<file path="src/rtl/fifo_ctrl_pkg.sv">
// rtl/fifo_ctrl_pkg.sv - shared types, defaults and sizing helper for the FIFO write arbiter
package fifo_ctrl_pkg;

    typedef enum logic {
        IDLE  = 1'b0,
        BURST = 1'b1
    } state_t;

    localparam int N_DEFAULT         = 4;
    localparam int WIDTH_DEFAULT     = 16;
    localparam int MAX_BURST_DEFAULT = 8;

    // Bits needed to hold a beat count of 0..max_burst inclusive.
    function automatic int cnt_width(input int max_burst);
        return $clog2(max_burst + 1);
    endfunction

endpackage

</file>
<file path="src/rtl/rr_pick.sv">
// rtl/rr_pick.sv - combinational round-robin pick: first request at or above ptr, modulo N
module rr_pick #(
    parameter int N  = 4,
    parameter int PW = (N > 1) ? $clog2(N) : 1
) (
    input  logic [N-1:0]  req,
    input  logic [PW-1:0] ptr,
    output logic [N-1:0]  winner,
    output logic [PW-1:0] idx
);

    logic found;

    // Outer loop walks the search order, inner loop maps the offset to a constant bit index.
    always_comb begin
        winner = '0;
        idx    = '0;
        found  = 1'b0;
        for (int k = 0; k < N; k++) begin
            for (int i = 0; i < N; i++) begin
                if (!found && req[i] && (i == ((int'(ptr) + k) % N))) begin
                    found     = 1'b1;
                    winner[i] = 1'b1;
                    idx       = PW'(i);
                end
            end
        end
    end

endmodule

</file>
<file path="src/rtl/fifo_wrt_arbiter.sv">
// rtl/fifo_wrt_arbiter.sv - round-robin burst arbiter sharing one FIFO write port among N requesters
module fifo_wrt_arbiter
    import fifo_ctrl_pkg::*;
#(
    parameter int N         = N_DEFAULT,
    parameter int WIDTH     = WIDTH_DEFAULT,
    parameter int MAX_BURST = MAX_BURST_DEFAULT
) (
    input  logic               wrt_clk,
    input  logic               wrt_rst,
    input  logic [N-1:0]       req,
    input  logic [N*WIDTH-1:0] req_data,
    input  logic [N-1:0]       req_last,
    input  logic               full,
    output logic [N-1:0]       gnt,
    output logic [N-1:0]       ack,
    output logic               wrt_en,
    output logic [WIDTH-1:0]   wrt_data,
    output logic               busy
);

    localparam int PW = (N > 1) ? $clog2(N) : 1;
    localparam int CW = cnt_width(MAX_BURST);

    state_t        state;
    logic [PW-1:0] ptr;
    logic [PW-1:0] gnt_idx;
    logic [CW-1:0] cnt;
    logic [CW-1:0] cnt_inc;
    logic [N-1:0]  pick_onehot;
    logic [PW-1:0] pick_idx;
    logic          gnt_req;
    logic          beat_last;
    logic          at_max;
    logic          rel;

    rr_pick #(
        .N  (N),
        .PW (PW)
    ) u_rr_pick (
        .req    (req),
        .ptr    (ptr),
        .winner (pick_onehot),
        .idx    (pick_idx)
    );

    assign ack       = gnt & req & {N{~full}};
    assign wrt_en    = |ack;
    assign gnt_req   = |(gnt & req);
    assign beat_last = |(ack & req_last);
    assign cnt_inc   = cnt + CW'(1);
    assign at_max    = wrt_en && (cnt_inc == CW'(MAX_BURST));
    assign rel       = !gnt_req || beat_last || at_max;

    // gnt is one-hot or zero, so an OR of masked slices is a clean mux.
    always_comb begin
        wrt_data = '0;
        for (int i = 0; i < N; i++) begin
            if (gnt[i]) begin
                wrt_data = req_data[i*WIDTH +: WIDTH];
            end
        end
    end

    always_ff @(posedge wrt_clk or posedge wrt_rst) begin
        if (wrt_rst) begin
            state   <= IDLE;
            gnt     <= '0;
            gnt_idx <= '0;
            ptr     <= '0;
            cnt     <= '0;
            busy    <= 1'b0;
        end else begin
            case (state)
                IDLE: begin
                    cnt <= '0;
                    if (|req) begin
                        state   <= BURST;
                        gnt     <= pick_onehot;
                        gnt_idx <= pick_idx;
                        busy    <= 1'b1;
                    end else begin
                        gnt <= '0;
                    end
                end
                BURST: begin
                    if (wrt_en) begin
                        cnt <= cnt_inc;
                    end
                    if (rel) begin
                        state <= IDLE;
                        gnt   <= '0;
                        busy  <= 1'b0;
                        ptr   <= (gnt_idx == PW'(N - 1)) ? '0 : gnt_idx + PW'(1);
                    end
                end
                default: begin
                    state <= IDLE;
                    gnt   <= '0;
                    busy  <= 1'b0;
                end
            endcase
        end
    end

endmodule

</file>
<file path="config.mk">
export PLATFORM = ihp-sg13g2
export DESIGN_NAME = fifo_wrt_arbiter
export DESIGN_NICKNAME = d
export VERILOG_FILES = /design/src/rtl/fifo_ctrl_pkg.sv /design/src/rtl/rr_pick.sv /design/src/rtl/fifo_wrt_arbiter.sv
export SDC_FILE = /design/constraint.sdc
export NUM_CORES = 1
export LEC_CHECK = 0
export ABC_AREA = 1
export BUFFER_PORTS_ARGS = -buffer_cell sg13g2_buf_1
export CORE_MARGIN = 22
export CORE_UTILIZATION = 45
export DETAILED_ROUTE_END_ITERATION = 10
export PLACE_DENSITY_LB_ADDON = 0.2
export SETUP_SLACK_MARGIN = 0.3
export SYNTH_ARGS = -nofsm -noshare
export SYNTH_HDL_FRONTEND = slang
export SYNTH_SLANG_ARGS = --single-unit
</file>
<file path="constraint.sdc">
create_clock -name wrt_clk -period 1.5 [get_ports wrt_clk]
set_input_delay 0 -clock wrt_clk [delete_from_list [all_inputs] [get_ports wrt_clk]]
set_output_delay 0 -clock wrt_clk [all_outputs]
set_load 0.02 [all_outputs]
</file>
After elaboration in Yosys (flattened, before gate mapping)
Cells that the tools add are included.
{"block": "totals", "regBits": 14, "in_bits": 75, "output_inout_bits": 26, "elab_cells": 161}
{"block": "op_classes", "add_sub_neg": 5, "n_eq_ne": 17, "reduce_logical": 64, "muxes": 61, "bitwise": 8}
{"cell": "32-bit logical NOT", "count": 4}
{"cell": "16-bit 2-to-1 mux", "count": 4}
{"cell": "1-bit 2-to-1 mux", "count": 35}
{"cell": "1-bit logical AND", "count": 32}
{"cell": "2-bit 2-to-1 mux", "count": 15}
{"cell": "3-bit equality test, first input constant", "count": 6}
{"cell": "1-bit logical NOT", "count": 16}
{"cell": "4-bit case mux with 2 select lines", "count": 2}
{"cell": "4-bit OR reduction", "count": 4}
{"cell": "4-bit AND", "count": 3}
{"cell": "4-bit 2-to-1 mux", "count": 3}
{"cell": "2-bit by 3-bit equality test with 1-bit output, first input constant", "count": 3}
{"cell": "2-bit AND reduction", "count": 3}
{"cell": "2-bit OR reduction", "count": 3}
{"cell": "2-bit by 1-bit adder with 2-bit output, second input constant", "count": 2}
{"cell": "2-bit adder, second input constant", "count": 2}
{"cell": "4-bit by 1-bit adder with 4-bit output, second input constant", "count": 1}
{"cell": "2-bit equality test, first input constant", "count": 2}
{"cell": "4-bit equality test, second input constant", "count": 1}
{"cell": "2-bit inequality test, second input constant", "count": 2}
{"cell": "1-bit case mux with 2 select lines", "count": 2}
{"cell": "1-bit AND, first input constant", "count": 3}
{"cell": "1-bit by 2-bit equality test with 1-bit output, first input constant", "count": 1}
{"cell": "2-bit equality test, second input constant", "count": 1}
{"cell": "other kinds (3)", "count": 5}

Depth between registers and ports, before layout
{"block": "logic_depth", "word_depth": 65, "mapped_depth": 13, "ltp_nobuf": 12}

Hierarchy
A second synthesis with hierarchy kept.
{"block": "unflattened", "hier_cells": 264, "area_unflattened_um2": 2877.0}
{"module": "fifo_wrt_arbiter", "seq_area_each_um2": 685.8, "area_per_inst_um2": 2385.3, "cells_each": 209, "n_inst": 1}
{"module": "rr_pick", "seq_area_each_um2": 0.0, "area_per_inst_um2": 491.7, "cells_each": 55, "n_inst": 1}

Least setup slack after synthesis
Ideal clock, no wire load.
{"block": "synth_path", "path_kind": "flip-flop to flip-flop", "from": "reg gnt[1]", "to": "reg cnt[3]", "t_required_ns": 1.377, "period_less_slack_ns": 1.282, "setup_time_ns": 0.123, "path_stages_with_launch": 13, "slack_ns": 0.218, "path_buffers": 1, "t_arrival_ns": 1.159, "path_cell_list": "dfrbpq_1 -> buf_2 -> nand2_1 -> nand4_1 -> inv_1 -> nor2_1 -> and2_1 -> nand2_1 -> inv_1 -> nand2_1 -> inv_1 -> o21ai_1 -> a21oi_1"}
{"block": "synth_via", "elab_chain_len": 4}
{"element": "start, declared", "line_no": "fifo_wrt_arbiter.sv:15", "rtl": "output logic [N-1:0] gnt,"}
{"element": "start signal, assigned", "line_no": "fifo_wrt_arbiter.sv:79", "rtl": "gnt <= pick_onehot;"}
{"element": "4-bit AND (2 in series)", "line_no": "fifo_wrt_arbiter.sv:47", "rtl": "assign ack = gnt & req & {N{~full}};"}
{"element": "4-bit OR reduction", "line_no": "fifo_wrt_arbiter.sv:48", "rtl": "assign wrt_en = |ack;"}
{"element": "named net wrt_en", "line_no": "fifo_wrt_arbiter.sv:17", "rtl": "output logic wrt_en,"}
{"element": "2-bit inequality test (no line)"}
{"element": "end signal, assigned", "line_no": "fifo_wrt_arbiter.sv:88", "rtl": "cnt <= cnt_inc;"}
{"element": "end, declared", "line_no": "fifo_wrt_arbiter.sv:28", "rtl": "logic [CW-1:0] cnt;"}
The timed path passes the listed nets, and every way through them passes these cells.
A chain may end at the register's enable or synchronous reset.

Final worst setup path
{"block": "layout_path", "from": "reg ptr[1]", "to": "reg gnt_idx[0]"}
{"block": "layout_via", "elab_chain_len": 63, "word_cells_on_any_way": 101, "classes_between": "add/sub: 3; eq/ne: 12; mux: 30; bitwise: 3; reduce/logical: 53"}
{"element": "start, declared", "line_no": "fifo_wrt_arbiter.sv:26", "rtl": "logic [PW-1:0] ptr;"}
{"element": "start signal, assigned", "line_no": "fifo_wrt_arbiter.sv:94", "rtl": "ptr <= (gnt_idx == PW'(N - 1)) ? '0 : gnt_idx + PW'(1);"}
{"element": "32-bit logical NOT", "line_no": "rr_pick.sv:21", "rtl": "if (!found && req[i] && (i == ((int'(ptr) + k) % N))) begin"}
{"element": "1-bit logical AND", "line_no": "rr_pick.sv:21"}
{"element": "1-bit 2-to-1 mux", "line_no": "rr_pick.sv:21"}
{"element": "1-bit logical NOT", "line_no": "rr_pick.sv:21"}
{"element": "1-bit logical AND (2 in series)", "line_no": "rr_pick.sv:21"}
{"element": "1-bit 2-to-1 mux", "line_no": "rr_pick.sv:21"}
{"element": "1-bit logical NOT", "line_no": "rr_pick.sv:21"}
{"element": "1-bit logical AND (2 in series)", "line_no": "rr_pick.sv:21"}
{"element": "[... 42 more ...]"}
{"element": "1-bit logical AND (2 in series)", "line_no": "rr_pick.sv:21"}
{"element": "1-bit 2-to-1 mux", "line_no": "rr_pick.sv:21"}
{"element": "1-bit logical NOT", "line_no": "rr_pick.sv:21"}
{"element": "1-bit logical AND (2 in series)", "line_no": "rr_pick.sv:21"}
{"element": "1-bit 2-to-1 mux", "line_no": "rr_pick.sv:21"}
{"element": "1-bit logical NOT", "line_no": "rr_pick.sv:21"}
{"element": "1-bit logical AND (2 in series)", "line_no": "rr_pick.sv:21"}
{"element": "2-bit 2-to-1 mux *", "line_no": "rr_pick.sv:21"}
{"element": "end signal, assigned", "line_no": "fifo_wrt_arbiter.sv:80", "rtl": "gnt_idx <= pick_idx;"}
{"element": "end, declared", "line_no": "fifo_wrt_arbiter.sv:27", "rtl": "logic [PW-1:0] gnt_idx;"}
Mark *: on every way between the ends. The rest lies on a longest branch, timed or not.

==> metrics.md <==
| Metric | Value |
|---|---|
| Status | complete, but fails checks |
| Failing checks | setup timing |
| Hold WC Path Type | in2reg |
| Max-fanout violation count | 0 |
| PD cells | 772.0 nW/µm² |
| Yosys top cell area share | 0.2558 |
| Leakage power | 144.8 nW |
| CP Class | reg2reg |
| Final Critical Period | 1602 ps |
| Core Box Area | 5806 µm² |
| Max-slew headroom | 0.9144 |
| Final hold slack | 96.58 ps |
| R2r worst-path depth | 15 |
| CP Data Arrival Time | 1660 ps |
| Worst Path Required | around 1600 ps |
| Unrepaired setup endpoints after global routing | true |
| Area of the mapped netlist | 2682 µm² |
| Drt drc | 0 |
| Clk buf depth | 2 |
| Hold Path Cell Cnt | 4 |
| Initial core utilization | 0.4619 |
| Mean routed wirelength per cell | 23.20 µm |
| Largest net degree at the start of global routing | 9 |
| Worst-path clk slew | 50 ps |
| Worst ir drop on vdd | roughly 0.006 V |
| Hold Startpoint | req_last[1] |
| YS warnings | 1 |
| Multiplexer area fraction after synthesis | 0 |
| Netlist cell types | 23 |
| Total Die Area | ~15000 µm² |
| Reg2Reg Capture Point | gnt_idx[0] |
| Slew Limit Fails | 0 |
| Placed Area | 3406 µm² |
| Syn Nets | 321 |
| Final Cycle Share | 1.068 |
| TritonRoute pass-1 iters | 4 |
| Via count | 2165 |
| WHS Endpoint | busy |
| Largest family of logic cells by synthesized area | simple AND/OR/NAND/NOR gates |
| Buf/Inv on CP | 5 |
| WL final | 9025 µm |
| Tightest Pin Transition | 214.6 ps |
| Startpoint types | flop |
| Worst-Skew Late Latency | 180 ps |
| Worst-path cell chain | buf_8, inv_4, nand3_1, nand2_2, buf_2, nor2_2, nand3_1, nor3_2, nand3_1, buf_1, nor3_2, nor2_2, nand2_2, inv_2, a21oi_2 |
| # Max-Cap Violations | 0 |
| Slowest cell on crit path | dfrbpq_2 |
| Antenna violations before repair | 0 |
| Ports | slightly above 100 |
| TritonCTS Sinks | 14 |
| Share of layout cells above drive strength 1 | 0.09769 |
| First-pass GRT wire length | 12540 µm |
| Final number of hold-violating endpoints | 0 |
| Diode count | 0 |
| Num CTS Buffers | 3 |
| Max Freq | 624.1 MHz |
| Area grow syn2layout | 40.80% |
| Largest area contributor in the netlist | dfrbpq_1 |
| Fin nets | 465 |
| Post-Syn Instances | 246 |
| Post-route setup slack | -102.2 ps |
| Place WS | 65.73 ps |
| Seq/Total Area, Yosys | 0.2558 |
| Total Power | 2.915 mW |
| Clk root buf | buf_4 |
| Cell mode on critical path | nand3_1 |
| Reg2Reg Setup Slack | -100 ps |
| Simple-Gate Fraction of Synth Area | 0.3506 |
| RePlAce Congestion | between 0.5 and 0.6 |
| Worst r2r src | ptr[1] |
| Tapcells | 0 |
| ANT nets after route | 0 |
| GR Overflow Total | 0 |
| Syn avg cell area | 10.90 µm² |
| # H-tree levels | 1 |
| Fin area | 3776 µm² |
| CP Capture Type | flop |
| Hpwl dp | 6924 µm |
| Row cnt | 20 |
| Setup-failing EPs final | 6 |
| Layout fillers | 319 |
| Xor and xnor area share after synthesis | 0.005414 |
| Commonest non-fill, non-tap cell in the layout | buf_1 |
| Layout Skew | 0.9658 ps |
| DR iter-0 viols | 212 |
| Vias in the first global route | a little under 2k |
| Chip height | approximately 120 µm |
| Seq cells post-synth | 14 |
| Setup TNS | -456.6 ps |
| Crit path max-delay family | simple AND/OR/NAND/NOR gates |
| Chip width | 121.2 µm |
| CTS tree | done |
| Via/cell ratio | about 5.6 |
| I/O Buffers | 100 |
| Total Routing Usage GR | 0.07723 |
| Most frequent cells in the layout | buf_1 (138), nand2_1 (51), inv_1 (37) |
| Slowest stage delay, CP | 200 ps |
| Area contributors post-synth | dfrbpq_1 (26%), nand2_1 (15%), inv_1 (7.7%), a22oi_1 (7.7%), a21o_1 (7.6%) |
| Compound-Gate Fraction of Synth Area | 0.2596 |
| Crit path max fanout | 6 |
## timing repair
action                                  CTS  global route
hold buffers                              0             0
endpoints found under the setup margin   17            21
setup buffers                            22            13
pin swaps                                 8            12
hold endpoints to repair                  0             0
gates resized for setup                   7            14
## state kept, by name (all words and copies together) (netlist names)
name,cells
busy,1
ptr,2
state,1
gnt_idx,2
cnt,4
gnt,4
## metrics by stage
stage	instances	utilization
2_1_floorplan	246	-
5_1_grt	389	0.6503
6_report	389	0.6503
4_1_cts	376	0.6284
3_3_place_gp	350	0.5866
3_5_place_dp	350	0.5866
## worst reg2reg max path, stage delays in order, from the launching register on
cell and delay [ps]:
dfrbpq_2 200, buf_8 80, inv_4 30, nand3_1 60, nand2_2 70, buf_2 90
nor2_2 70, nand3_1 130, nor3_2 150, nand3_1 160, buf_1 130, nor3_2 100
nor2_2 70, nand2_2 50, inv_2 40, a21oi_2 60
## cells by family (layout without fill, tap and decap cells)
kind of cell,Yosys count,count (layout)
AO/OA/AOI/OAI,66,66
buffers and inverters,51,194
AND/OR/NAND/NOR,114,114
XOR/XNOR,1,1
flip-flops,14,14
## synthesized netlist by cell type, drive strengths merged
master,number
dfrbpq,14
nor2,25
xnor2,1
nor3,10
nand2,57
nand2b,2
nor2b,4
a21o,16
a21oi,20
o21ai,11
inv,39
and2,1
nand4,4
nand3,11
a22oi,19
buf,12
## worst max-delay path by stage
stage	from	to	cells past startpoint
after CTS	ptr[1]	gnt_idx[0]	13
after detailed placement	ptr[1]	gnt_idx[0]	13
after global placement	ptr[1]	gnt_idx[0]	13
after floorplan	ptr[1]	gnt_idx[0]	13
after global routing	ptr[1]	gnt[3]	14
final	ptr[1]	gnt_idx[0]	15
## layer usage
metal,vias to the layer above,wire length (µm),part of all wire,track usage
Metal1,1104,-,-,-
Metal5,-,5,0.00055,0
Metal2,941,4341,0.48,0.1988
Metal4,2,747,0.083,0.003012
Metal3,118,3931,0.44,0.1181
## power breakdown
group	total, mW	switching (mW)	internal (mW)
clock network	0.161	0.0797	0.0814
logic	1.97	1.19	0.777
registers	0.786	0.0817	0.705
total	2.91	1.35	1.56
## area by class of cell
| cell class | instances | area (µm²) | share of cell area |
|---|---|---|---|
| multi-input combinational | 181 | 1680 | 0.4450 |
| timing repair buffer | 151 | 1136 | 0.3008 |
| sequential | 14 | 689.5 | 0.1826 |
| inverter | 39 | 219.5 | 0.05814 |
| clock buffer | 4 | 50.80 | 0.01346 |
No activity file was read; power rests on OpenSTA's default activity.
